**src/rtl/vga_pkg.sv**
```systemverilog
// Shared VGA constants and types for the rectangle drawing path.
//
// Holds the rectangle geometry and colours used by both draw_rect and the
// rectangle controller, plus the bundled timing-bus type that travels
// through the pipeline alongside the pixel data.
//
// Contents:
//   W_OF_REC, H_OF_REC   default rectangle size in pixels
//   RECT_FILL_RGB        default interior colour (RGB 4:4:4)
//   RECT_BORDER_RGB      ring colour when RECT_BORDER_EN is defined
//   RECT_FLOOR_Y         lowest top-edge row the controller lets the rectangle reach
//   PIPE_DEL             clock latency of draw_rect
//   vga_timing_t         {hcount, hsync, hblnk, vcount, vsync, vblnk}
package vga_pkg;

    localparam int W_OF_REC = 48;
    localparam int H_OF_REC = 64;

    localparam logic [11:0] RECT_FILL_RGB   = 12'hFA0;
    localparam logic [11:0] RECT_BORDER_RGB = 12'h0F0;

    // The controller stops the rectangle so its bottom edge sits on line 600.
    localparam int RECT_FLOOR_Y = 601 - H_OF_REC;

    localparam int PIPE_DEL = 2;

    typedef struct packed {
        logic [10:0] hcount;
        logic        hsync;
        logic        hblnk;
        logic [10:0] vcount;
        logic        vsync;
        logic        vblnk;
    } vga_timing_t;

endpackage

```
**src/rtl/vga_delay.sv**
```systemverilog
// Generic fixed-latency register pipeline.
//
// Delays i_data by CLK_DEL clocks. Every stage clears on the synchronous
// active-high reset, so the output reads zero while reset is held and
// refills over CLK_DEL clocks after it drops.
//
// Parameters:
//   WIDTH    bus width in bits
//   CLK_DEL  number of register stages (must be at least 1)
// Ports:
//   i_clk    clock
//   i_rst    synchronous active-high reset
//   i_data   bus to delay
//   o_data   bus delayed by CLK_DEL clocks
module vga_delay #(
    parameter int WIDTH   = 26,
    parameter int CLK_DEL = 2
) (
    input  logic             i_clk,
    input  logic             i_rst,
    input  logic [WIDTH-1:0] i_data,
    output logic [WIDTH-1:0] o_data
);

    logic [WIDTH-1:0] r_pipe [CLK_DEL];

    // Shift register: stage 0 takes the input, each later stage takes the one before it.
    always_ff @(posedge i_clk) begin
        if (i_rst) begin
            for (int i = 0; i < CLK_DEL; i++) begin
                r_pipe[i] <= '0;
            end
        end else begin
            r_pipe[0] <= i_data;
            for (int i = 1; i < CLK_DEL; i++) begin
                r_pipe[i] <= r_pipe[i-1];
            end
        end
    end

    assign o_data = r_pipe[CLK_DEL-1];

endmodule

```
**src/rtl/draw_rect.sv**
```systemverilog
// draw_rect: overlays a solid rectangle on the VGA pixel stream.
//
// The rectangle's top-left corner (xpos, ypos) is captured once per frame on
// the rising edge of vblnk_in so a moving rectangle never tears. Every output
// is registered and delayed exactly 2 clocks from the inputs.
//
// Configuration macro: RECT_BORDER_EN
//   defined   - outermost 1-pixel ring drawn in RECT_BORDER_RGB, interior in RECT_COLOR
//   undefined - whole rectangle drawn in RECT_COLOR, no ring logic
//
// Parameters:
//   RECT_W, RECT_H  rectangle size in pixels (0 in either disables drawing)
//   RECT_COLOR      12-bit fill colour
// Ports:
//   clk, rst                      pixel clock, synchronous active-high reset
//   xpos, ypos      [11:0]        rectangle top-left corner from the controller
//   hcount_in/vcount_in [10:0]    pixel counters
//   hsync_in, hblnk_in, vsync_in, vblnk_in   timing strobes
//   rgb_in          [11:0]        background pixel
//   *_out                         the same signals, 2 clocks later, rgb with rectangle
import vga_pkg::*;

module draw_rect #(
    parameter int          RECT_W     = W_OF_REC,
    parameter int          RECT_H     = H_OF_REC,
    parameter logic [11:0] RECT_COLOR = RECT_FILL_RGB
) (
    input  logic        clk,
    input  logic        rst,
    input  logic [11:0] xpos,
    input  logic [11:0] ypos,
    input  logic [10:0] hcount_in,
    input  logic        hsync_in,
    input  logic        hblnk_in,
    input  logic [10:0] vcount_in,
    input  logic        vsync_in,
    input  logic        vblnk_in,
    input  logic [11:0] rgb_in,
    output logic [10:0] hcount_out,
    output logic        hsync_out,
    output logic        hblnk_out,
    output logic [10:0] vcount_out,
    output logic        vsync_out,
    output logic        vblnk_out,
    output logic [11:0] rgb_out
);

    localparam logic [12:0] RECT_W13 = 13'(RECT_W);
    localparam logic [12:0] RECT_H13 = 13'(RECT_H);

    logic [11:0] r_xQ;
    logic [11:0] r_yQ;
    logic        r_vblnkD;

    logic [11:0] r_rgbD1;
    logic        r_inRectD1;
    logic        r_blankD1;
    logic [11:0] r_rgbOut;

    vga_timing_t w_timingIn;
    vga_timing_t w_timingOut;

    logic [12:0] w_hcount13;
    logic [12:0] w_vcount13;
    logic [12:0] w_xEnd;
    logic [12:0] w_yEnd;
    logic        w_inRect;
    logic [11:0] w_rectColor;

    // Capture the controller's position only on the blank rising edge, so the
    // rectangle stays put for the whole visible part of a frame.
    always_ff @(posedge clk) begin
        if (rst) begin
            r_vblnkD <= 1'b0;
            r_xQ     <= '0;
            r_yQ     <= '0;
        end else begin
            r_vblnkD <= vblnk_in;
            if (vblnk_in && !r_vblnkD) begin
                r_xQ <= xpos;
                r_yQ <= ypos;
            end
        end
    end

    // Edge sums are 13 bits wide so a rectangle near the right edge of the
    // 12-bit position range cannot wrap around and match small counters.
    assign w_hcount13 = {2'b00, hcount_in};
    assign w_vcount13 = {2'b00, vcount_in};
    assign w_xEnd     = {1'b0, r_xQ} + RECT_W13;
    assign w_yEnd     = {1'b0, r_yQ} + RECT_H13;

    assign w_inRect = (w_hcount13 >= {1'b0, r_xQ}) && (w_hcount13 < w_xEnd) &&
                      (w_vcount13 >= {1'b0, r_yQ}) && (w_vcount13 < w_yEnd);

    // Stage 1: rectangle hit test plus the pixel and blanking state it gates.
    always_ff @(posedge clk) begin
        if (rst) begin
            r_rgbD1    <= '0;
            r_inRectD1 <= 1'b0;
            r_blankD1  <= 1'b0;
        end else begin
            r_rgbD1    <= rgb_in;
            r_inRectD1 <= w_inRect;
            r_blankD1  <= hblnk_in || vblnk_in;
        end
    end

`ifdef RECT_BORDER_EN
    logic r_onRingD1;
    logic w_onRing;

    // Ring test only matters inside the rectangle, which also keeps the
    // "-1" edges harmless for a zero-size rectangle.
    assign w_onRing = w_inRect &&
                      ((w_hcount13 == {1'b0, r_xQ}) || (w_hcount13 == w_xEnd - 13'd1) ||
                       (w_vcount13 == {1'b0, r_yQ}) || (w_vcount13 == w_yEnd - 13'd1));

    // Stage 1 ring flag, aligned with r_inRectD1.
    always_ff @(posedge clk) begin
        if (rst) begin
            r_onRingD1 <= 1'b0;
        end else begin
            r_onRingD1 <= w_onRing;
        end
    end

    // Colour of a rectangle pixel: border on the ring, fill elsewhere.
    always_comb begin
        w_rectColor = RECT_COLOR;
        if (r_onRingD1) begin
            w_rectColor = RECT_BORDER_RGB;
        end
    end
`else
    // Whole rectangle in the fill colour.
    always_comb begin
        w_rectColor = RECT_COLOR;
    end
`endif

    // Stage 2: paint the rectangle only in the visible area; blanking passes rgb through.
    always_ff @(posedge clk) begin
        if (rst) begin
            r_rgbOut <= '0;
        end else if (r_inRectD1 && !r_blankD1) begin
            r_rgbOut <= w_rectColor;
        end else begin
            r_rgbOut <= r_rgbD1;
        end
    end

    assign w_timingIn = '{hcount: hcount_in, hsync: hsync_in, hblnk: hblnk_in,
                          vcount: vcount_in, vsync: vsync_in, vblnk: vblnk_in};

    vga_delay #(
        .WIDTH   ($bits(vga_timing_t)),
        .CLK_DEL (PIPE_DEL)
    ) u_timingDelay (
        .i_clk  (clk),
        .i_rst  (rst),
        .i_data (w_timingIn),
        .o_data (w_timingOut)
    );

    assign hcount_out = w_timingOut.hcount;
    assign hsync_out  = w_timingOut.hsync;
    assign hblnk_out  = w_timingOut.hblnk;
    assign vcount_out = w_timingOut.vcount;
    assign vsync_out  = w_timingOut.vsync;
    assign vblnk_out  = w_timingOut.vblnk;
    assign rgb_out    = r_rgbOut;

endmodule

```
**config.mk**
```make
export PLATFORM = asap7
export DESIGN_NAME = draw_rect
export DESIGN_NICKNAME = d
export VERILOG_FILES = /design/src/rtl/vga_pkg.sv /design/src/rtl/vga_delay.sv /design/src/rtl/draw_rect.sv
export SDC_FILE = /design/constraint.sdc
export NUM_CORES = 1
export LEC_CHECK = 0
export CORE_ASPECT_RATIO = 0.8
export CORE_UTILIZATION = 62
export CORNER = BC
export CTS_CLUSTER_DIAMETER = 20
export DETAILED_ROUTE_END_ITERATION = 8
export DONT_BUFFER_PORTS = 1
export GPL_ROUTABILITY_DRIVEN = 0
export PLACE_DENSITY_LB_ADDON = 0.05
export SLEW_MARGIN = 10
export SYNTH_ARGS = -nofsm -noshare
export SYNTH_HDL_FRONTEND = slang
export SYNTH_SLANG_ARGS = --single-unit
```
**constraint.sdc**
```tcl
# times in ps, capacitances in fF
create_clock -name clk -period 220 [get_ports clk]
set_input_delay 44 -clock clk [delete_from_list [all_inputs] [get_ports clk]]
set_output_delay 44 -clock clk [all_outputs]
set_load 0.5 [all_outputs]
```
* After elaboration in Yosys (flattened, before gate mapping)
Memory sizes are Yosys's and may differ from the RTL's. Cells that the tools add are included.
Word-level totals: register bits 51, memories kept 1, bits in read-only memories 0, RAM bits 52, input bits 64, output and inout port bits 38, logic and storage cells 32, latch bits 0
Memory list:
- u_timingDelay.r_pipe | words 2, width 26, read ports 2, clocked after Yosys merged registers in 0, wr ports 2, line vga_delay.sv:25 | logic [WIDTH-1:0] r_pipe [CLK_DEL];
Operators by class: multiplexer cells 6, $add $sub $neg 2, multiply operators 0, reduce and logical (&&, ||, !) cells 9, order comparisons 4, shifts and indexed selects 0, bitwise operators 2, equality and inequality tests 0, divide/modulo/power cells 0
Operators by type and width (number):
- two-way mux 26 bit | 2
- less-than comparator 11 x 13 -> 1 bit | 2
- >= comparator 11 x 12 -> 1 bit | 2
- adder 12 x 6 -> 13 bit (second input constant) | 1
- adder 12 x 7 -> 13 bit (second input constant) | 1
- two-way mux 12 bit | 1
- logical AND 1 bit | 5
- two-way mux 1 bit | 3
- logical NOT 1 bit | 2
- bitwise OR 1 bit | 2
- OR reduction 2 bit | 1
- logical OR 1 bit | 1

* Depth between registers and ports, before layout
Gate-level depths: netlist (run 1).
depth in word-level cells 5, depth in mapped cells 7, depth with buffers taken out 6

* Hierarchy
Synthesis (run 1) repeated with hierarchy kept, for this count alone.
Second synthesis, totals: cell total of the unflattened synthesis 457, area, all modules 63.890 µm²
By module, submodules not included:
- draw_rect | cells an instance 295, sequential area each 14.872 µm², area each 38.710 µm², instances 1
- vga_delay | cells an instance 162, sequential area each 15.163 µm², area each 25.180 µm², instances 1

* Worst setup path before layout (run 1)
Ideal clock, no wire load.
kind input to register, start in hcount_in[9], end reg r_inRectD1, stages 7, slack 13.2 ps, required time 209.9 ps, library setup time 10.1 ps, arrival 196.7 ps, buffers on the path 1, cells stage by stage BUFx6f > XOR2x1 > OA211x2 > OA211x2 > OA211x2 > OA211x2 > OA211x2
On the way: longest elaborated chain between the ends 4, elaborated cells on any way between the ends 5, those cells by class order compare (2); reduce/logical (3)
Ends and longest elaborated chain:
- start, declared | line draw_rect.sv:32 | input logic [10:0] hcount_in,
- less-than comparator 11 x 13 -> 1 bit or >= comparator 11 x 12 -> 1 bit (tied branches) | line draw_rect.sv:93 | assign w_inRect = (w_hcount13 >= {1'b0, r_xQ}) && (w_hcount13 < w_xEnd) &&
- logical AND 1 bit (*) (2 in a row) | line draw_rect.sv:93
- logical AND 1 bit (*) | line draw_rect.sv:94 | (w_vcount13 >= {1'b0, r_yQ}) && (w_vcount13 < w_yEnd);
- end signal, assigned | line draw_rect.sv:104 | r_inRectD1 <= w_inRect;
- end, declared | line draw_rect.sv:56 | logic r_inRectD1;
Every way passes the cells marked *; elsewhere a longest branch is shown, timed or not. A chain may end at the register's enable or synchronous reset.

* Worst setup path after layout (run 1)
start reg r_yQ[6], end reg r_inRectD1
On the way: longest elaborated chain between the ends 3, elaborated cells on any way between the ends 5, those cells by class add/sub (1); order compare (2); reduce/logical (2)
Ends and longest elaborated chain:
- start, declared | line draw_rect.sv:52 | logic [11:0] r_yQ;
- start signal, assigned | line draw_rect.sv:81 | r_yQ <= ypos;
- adder 12 x 7 -> 13 bit or >= comparator 11 x 12 -> 1 bit (tied branches) | line draw_rect.sv:91, draw_rect.sv:94
- less-than comparator 11 x 13 -> 1 bit or logical AND 1 bit (tied branches) | line draw_rect.sv:94, draw_rect.sv:93
- logical AND 1 bit (*) | line draw_rect.sv:94
Marks and branches as above.

==> reports/metrics.yaml, run 1 <==
antennaDiodeCount: 0
grt_pass1_vias: 3231
worstMarginPinSlew_ps: 147
fmax_mhz: 5030
routed_wl_um: 938
core_um2: 94.7
path_class: "register to register"
wl_per_cell_um: 1.74
yosysMostFrequentCell: "DFFHQNx1"
hold_path.class: "input port to register"
cts_resized: 0
synth_adder_area_share_pct: 1.30
netlist_instances: 436
yosysSeqAreaShare_pct: 49.3
p_leak_nw: 39.7
fin_nets: 535
fillers: 480
vias_per_cell: 6.55
post-place-ws_ps: 17.5
ant_nets: 0
yosysUniqueCellTypes: 35
setup_tns_ps: 0
clk_latency_ps: 49
dr.pass1.iters: 4
drt_iter0_drc: 105
chipHeight_um: 10.8
peakVddDrop_mv: 14.0
slew_headroom_pct: 54.1
start_util_pct: 63.7
dp_hpwl_um: 668
cts_sinks: 102
yosys.area.top_type: "DFFHQNx1"
cts_root_buf: "BUFx4"
synth_compound_gate_area_share_pct: 16.2
syn_avg_cell_area_um2: 0.138
critPathArrivalTime_ps: 247
grt_setup_unrepaired: "false"
skew_ps: 3.23
setup_viol: 0
fin_cells: 540
clockBufferDepth: 2
powerDensity_nw_per_um2: 21100
port_buffers: 0
drv_slew: 0
track_usage_pct: 8.36
worst_setup_path_end_kind: "register"
grt_max_degree: 51
synth_comb_area_leader: "simple AND/OR/NAND/NOR gates"
synth-simple-area-share_pct: 20.3
drive_gt1_share_pct: 43.1
rows: 32
netlist_area_um2: 60.4
cp_data_required_time_ps: 268
cts_tree: "done"
yosys-top-cells-count: "102 x DFFHQNx1, 47 x INVx1, 45 x BUFx2"
drc: 0
timing.final.hold_violations: 0
die_w_um: 13.0
ys_warn_count: 1
cp_max_fo: 8
synthDominantCellAreaShare_pct: 49.3
cts_setup_buffers: 0
start_kind: "register"
synth_xor_xnor_area_share_pct: 3.21
syn-num-nets: 500
routed-via-count: 3535
cap_viol_max_count: 0
htree_levels: 3
area_delta_synth_final_pct: 9.54
synth-seq-cells: 102
ys_top_cells_by_area: "DFFHQNx1 49%, OA211x2 7.0%, AND2x2 6.4%, NOR2x1 5.8%, BUFx2 5.4%"
outcome: "completed"
design.die.area_um2: 141
whs_ps: 3.78
ios: 102
synth_flop_cell: "DFFHQNx1"
placed_cells: 461
grt_remaining_overflow: 0
synth-async-reset-ratio_pct: 0
clkTransAtPathRegs_ps: 23
period_minus_slack_ps: 199
numCtsBuffers: 9
fin_ws_ps: 21.2
period_share_pct: 90.4
grt_pass1_wl_um: 1500
[where the power goes]
group          total, mW  leakage, nW  switching [mW]  internal, mW
clock              0.433         1.58           0.246         0.187
sequential         0.755         16.4          0.0256         0.729
combinational      0.206         21.7          0.0837         0.122
total               1.39         39.7           0.355          1.04
[worst max-delay path: stages (launching register included)]
cell and delay (ps):
DFFHQNx1 60, OR3x1 35, XOR2x2 28, XNOR2x2 20, AND3x1 20, OAI21x1 8
OA211x2 27
[state kept, by name (all words and copies together) (netlist names)]
name and flops:
r_rgbD1 12, rgb_out 12, r_xQ 12, r_blankD1 1
r_yQ 12, r_inRectD1 1, u_timingDelay.r_pipe 52
[layout by cell type (no fill, tap or decap), drive strengths merged, types with 4 or more instances in the layout]
cell	count
XNOR2	8
AO221	4
INV	50
OA211	36
AO21	8
OA22	5
BUF	85
MAJ	6
AOI21	9
AO22	4
NAND2	33
DFFHQN	102
XOR2	4
AND2	44
NOR2	40
AND4	4
OR3	5
OA21	6
OAI21	5
[routing by layer]
layer	vias to the layer above	wire length (um)	part of all wire [%]	global-route usage, %
M2	1798	360	38	18.6
M7	-	0	0	0
M5	2	56	6.0	2.96
M6	0	0	0	0
M1	1467	-	-	-
M4	58	123	13	4.95
M3	210	398	42	14.8
[through the flow]
stage / power, mW / cell area, um2 / utilization [%]
finish: 1.39 / 66.1 / 69.8
global route: 1.43 / 66.1 / 69.8
CTS: 1.39 / 64.4 / 68.0
detailed placement: 0.954 / 59.4 / 62.7
global placement: 0.953 / 59.4 / 62.7
floorplan: 0.959 / 60.4 / -
[cells by family after synthesis]
group / after synthesis
flops: 102
fa+ha+maj: 6
compound gates: 82
simple gates: 138
buf+inv: 96
xor+xnor: 12
[path summary, 6_finish.rpt]
kind                                                              from                                endpoint  slack (ps)  cells after the start
worst max-delay path                              r_yQ[6]$_SDFFE_PP0P_                   r_inRectD1$_SDFF_PP0_          21                      6
worst min-delay path                                         rgb_in[3]                   r_rgbD1[3]$_SDFF_PP0_           4                      2
worst max register to register                    r_yQ[6]$_SDFFE_PP0P_                   r_inRectD1$_SDFF_PP0_          21                      6
worst min register to register  u_timingDelay.r_pipe[0][23]$_SDFF_PP0_  u_timingDelay.r_pipe[0][49]$_SDFF_PP0_          31                      1
[cell type report]
class	instances	area (um2)	share of cell area [%]
multi-input cells	238	24.8	37.5
clock inverters	4	0.642	0.970
well taps	64	1.87	2.82
inverters	47	2.06	3.11
flip-flops and latches	102	29.7	45.0
repair buffers	73	5.53	8.36
clock buffers	12	1.50	2.27
[timing repair]
action | in CTS | in global routing
hold buffers | 39 | 24
setup endpoints to repair | 0 | 0
hold endpoints to repair | 70 | 24
No activity file was read; power rests on OpenSTA's default activity.
==> run 2: changes to the inputs <==
Settings changed: MAX_ROUTING_LAYER from default to M5.
==> reports/metrics.yaml, run 2 (synthesis results as in run 1) <==
outcome: "completed"
top_register: "u_timingDelay.r_pipe"
cp.depth: 6
clockBufferDepth: 2
cts_root_buf: "BUFx4"
cts_tree: "done"
ios: 102
drv_slew: 0
reg2reg_to: "r_inRectD1$_SDFF_PP0_"
p_clk_share_pct: 33.9
grt_pass1_wl_um: 1510
p_total_mw: 1.45
die_w_um: 13.0
routed-via-count: 3489
antennaDiodeCount: 0
switching_share_pct: 24.6
path_class: "register to register"
final_cell_mix: "102 x DFFHQNx1, 65 x BUFx2, 47 x INVx1, 44 x AND2x2, 40 x NOR2x1"
dp_hpwl_um: 669
grt_setup_unrepaired: "false"
hold_path.class: "input port to register"
vias_per_cell: 6.46
fin_nets: 535
crit_end: "r_inRectD1$_SDFF_PP0_"
critPathArrivalTime_ps: 247
cp_top_family: "flip-flops"
setup_tns_ps: 0
start_kind: "register"
grt_max_degree: 51
powerDensity_nw_per_um2: 21800
switchingPower_uw: 357
htree_levels: 3
cp_max_fo: 8
cp_data_required_time_ps: 269
drc: 0
p_leak_nw: 40.1
largest_reg_flops: 52
multiInputGateArea_um2: 24.8
port_buffers: 0
p_comb_share_pct: 14.2
track_usage_pct: 11.0
grt_pass1_vias: 3250
period_minus_slack_ps: 199
critPathSlowestCell: "DFFHQNx1"
setup_viol: 0
timing.final.hold_violations: 0
drive_gt1_share_pct: 43.1
reg2regPathDepth: 6
ant_nets: 0
utilization_pct: 70.2
r2r_setup_slack_ps: 21
worstMarginPinSlew_ps: 143
path_buf_inv: 0
area_delta_synth_final_pct: 10.1
final_common_cell: "DFFHQNx1"
wl_per_cell_um: 1.74
p_int_mw: 1.10
drt_iter0_drc: 127
worstPathCellList: "OR3x1 -> XOR2x2 -> XNOR2x2 -> AND3x1 -> OAI21x1 -> OA211x2"
critPathLaunch: "r_yQ[6]$_SDFFE_PP0P_"
skew_ps: 3.63
period_share_pct: 90.3
design.die.area_um2: 141
slew_headroom_pct: 55.3
clk_latency_ps: 50
cts_setup_buffers: 0
seqPwrFrac_pct: 52.0
dr.pass1.iters: 2
numCtsBuffers: 9
grt_remaining_overflow: 0
cap_viol_max_count: 0
r2r-start: "r_yQ[6]$_SDFFE_PP0P_"
fillers: 472
rows: 32
cts_sinks: 102
peakVddDrop_mv: 10.7
clkTransAtPathRegs_ps: 23
ff_latch_area_um2: 29.7
cp_slowest_stage_delay_ps: 59
start_util_pct: 63.7
core_um2: 94.7
chipHeight_um: 10.8
cts_resized: 0
fmax_mhz: 5040
routed_wl_um: 942
worst_setup_path_end_kind: "register"
==> run 2: changes by cell type in the layout (fill, tap and decap cells not counted) <==
cell / change
CKINVDCx6p67: +1
BUFx24: +1
INVx5: -1
CKINVDCx5p33: -1
==> run 2: worst reg2reg max path, stage delays in order, from the launching register on <==
cell and delay, ps:
DFFHQNx1 59, OR3x1 36, XOR2x2 28, XNOR2x2 20
AND3x1 20, OAI21x1 8, OA211x2 27
==> run 2: routing by layer <==
layer  vias up  global-route usage, %  routed length (um)
M4          61                   4.32                 118
M1        1467                      -                   -
M3         218                   15.3                 402
M7           -                      -                   0
M5           0                   3.97                  63
M6           0                      -                   0
M2        1743                   18.5                 357
==> run 2: power by group through the flow <==
| stage | Combinational (mW) | Clock (mW) | Sequential [mW] |
|---|---|---|---|
| after floorplan | 0.184 | 0 | 0.775 |
| after global placement | 0.173 | 0 | 0.781 |
| after detailed placement | 0.174 | 0 | 0.781 |
| after CTS | 0.198 | 0.497 | 0.755 |
| after global routing | 0.215 | 0.515 | 0.757 |
| final | 0.206 | 0.492 | 0.755 |
==> run 2: through the flow <==
stage | cell area, um2 | setup WS, ps | hold WS (ps) | instances
final | 66.5 | 21.4 | 3.35 | 540
after global routing | 66.5 | 15.9 | 0.741 | 540
after CTS | 65.0 | 21.4 | 0.0128 | 519
after detailed placement | 59.4 | 17.8 | 32.8 | 461
after global placement | 59.4 | 20.0 | 32.2 | 461
after floorplan | 60.4 | 13.2 | 32.4 | 436
==> run 2: timing repair <==
action / 4_1_cts / 5_1_grt
endpoints found under the setup margin: 0 / 0
hold buffers: 42 / 21
endpoints found under the hold margin: 73 / 21
==> run 2: worst min path at each step <==
stage	from	endpoint	slack [ps]	depth (start not counted)
finish	rgb_in[3]	r_rgbD1[3]$_SDFF_PP0_	3	2
global route	rgb_in[1]	r_rgbD1[1]$_SDFF_PP0_	0.7	2
CTS	xpos[7]	r_xQ[7]$_SDFFE_PP0P_	0.01	1
detailed placement	r_rgbD1[8]$_SDFF_PP0_	rgb_out[8]$_SDFF_PP0_	33	1
global placement	r_rgbD1[5]$_SDFF_PP0_	rgb_out[5]$_SDFF_PP0_	32	1
floorplan	r_rgbD1[10]$_SDFF_PP0_	rgb_out[10]$_SDFF_PP0_	32	1
==> run 2: layout make-up <==
class                           count  area share, %
Clock buffer                       13           2.92
Clock inverter                      3          0.855
Inverter                           47           3.09
Multi-Input combinational cell    238           37.3
Sequential cell                   102           44.7
Tap cell                           64           2.81
Timing Repair Buffer               73           8.31
==> run 3: changes to the inputs <==
Settings changed: HOLD_SLACK_MARGIN from default to 5.0.
==> reports/metrics.yaml, run 3 (synthesis results as in run 1) <==
grt_remaining_overflow: 0
r2r-start: "r_xQ[8]$_SDFFE_PP0P_"
top_register: "u_timingDelay.r_pipe"
design.die.area_um2: 141
critPathArrivalTime_ps: 247
drc: 0
p_leak_nw: 41.8
worst_setup_path_end_kind: "register"
track_usage_pct: 11.5
reg2regPathDepth: 6
antennaDiodeCount: 0
clk_latency_ps: 50
drv_slew: 0
whs_ps: 7.45
htree_levels: 3
p_total_mw: 1.47
start_kind: "register"
cts_tree: "done"
routed-via-count: 3674
cts_setup_buffers: 0
routed_wl_um: 983
fin_nets: 572
clkTransAtPathRegs_ps: 23
path_class: "register to register"
period_minus_slack_ps: 199
setup_viol: 0
cts_resized: 0
clockBufferDepth: 2
post-place-ws_ps: 17.8
grt_pass1_wl_um: 1590
fmax_mhz: 5030
timing.final.hold_violations: 0
multiInputGateArea_um2: 24.8
outcome: "completed"
hp-start: "hblnk_in"
chipHeight_um: 10.8
start_util_pct: 63.7
die_w_um: 13.0
fin_ws_ps: 21.0
cts_root_buf: "BUFx4"
cp_data_required_time_ps: 268
r2r_setup_slack_ps: 21
peakVddDrop_mv: 11.1
powerDensity_nw_per_um2: 21200
whs_path_depth: 2
grt_setup_unrepaired: "false"
ff_latch_area_um2: 29.7
vias_per_cell: 6.37
port_buffers: 0
rows: 32
period_share_pct: 90.4
wl_per_cell_um: 1.70
slew_headroom_pct: 55.9
dr.pass1.iters: 5
final_cell_mix: "102 x BUFx2, 102 x DFFHQNx1, 47 x INVx1, 44 x AND2x2, 40 x NOR2x1"
drive_gt1_share_pct: 47.2
hold_path.class: "input port to register"
fin_area_um2: 69.2
ant_nets: 0
drt_iter0_drc: 133
dp_hpwl_um: 669
cp_max_fo: 8
placed_area_um2: 59.4
fillers: 480
setup_tns_ps: 0
grt_max_degree: 51
cts_hold_buf: 98
reg2reg_to: "r_inRectD1$_SDFF_PP0_"
grt_pass1_vias: 3496
numCtsBuffers: 9
skew_ps: 3.70
core_um2: 94.7
largest_reg_flops: 52
area_delta_synth_final_pct: 14.6
cap_viol_max_count: 0
cts_sinks: 102
min_to: "u_timingDelay.r_pipe[0][13]$_SDFF_PP0_"
worstMarginPinSlew_ps: 141
ios: 102
==> run 3: changes by cell type in the layout (fill, tap and decap cells not counted), sizes merged <==
cell / before / now
BUF: 86 / 123
==> run 3: worst max path at each step <==
stage,slack (ps),end,start
2_1_floorplan,13,r_inRectD1$_SDFF_PP0_,hcount_in[9]
3_3_place_gp,20,r_inRectD1$_SDFF_PP0_,r_yQ[6]$_SDFFE_PP0P_
3_5_place_dp,18,r_inRectD1$_SDFF_PP0_,r_yQ[6]$_SDFFE_PP0P_
4_1_cts,21,r_inRectD1$_SDFF_PP0_,r_yQ[6]$_SDFFE_PP0P_
5_1_grt,16,r_inRectD1$_SDFF_PP0_,r_yQ[6]$_SDFFE_PP0P_
6_report,21,r_inRectD1$_SDFF_PP0_,r_xQ[8]$_SDFFE_PP0P_
==> run 3: worst max-delay path: stages (launching register included) <==
cell and delay (ps):
DFFHQNx1 60, INVx1 14, OA211x2 24, OA211x2 26, OA211x2 22, OA211x2 26
OA211x2 25
==> run 3: layout make-up <==
| class | instances | area share [%] |
|---|---|---|
| timing repair buffer | 110 | 11.9 |
| sequential | 102 | 43.0 |
| clock buffer | 13 | 2.80 |
| tap | 64 | 2.70 |
| multi-input combinational | 238 | 35.8 |
| inverter | 47 | 2.97 |
| clock inverter | 3 | 0.822 |
==> run 3: stage by stage <==
stage                     cells  util (%)
after floorplan             436         -
after detailed placement    461      62.7
after global placement      461      62.7
after CTS                   575      72.9
final                       577      73.0
after global routing        577      73.0
==> run 3: per-layer routing <==
layer  vias to the layer above  part of all wire, %  global-route usage [%]  routed length [um]
M7                           -                    0                       -                   0
M6                           0                    0                       -                   0
M5                           0                  6.0                    3.81                  59
M4                          59                   12                    4.23                 122
M3                         207                   45                    16.8                 440
M2                        1868                   37                    18.8                 360
M1                        1540                    -                       -                   -
==> run 3: where the power goes <==
part	switching [mW]	total [mW]	internal, mW
clock network	0.248	0.492	0.244
registers	0.0258	0.755	0.729
logic	0.0874	0.220	0.133
total	0.361	1.47	1.11
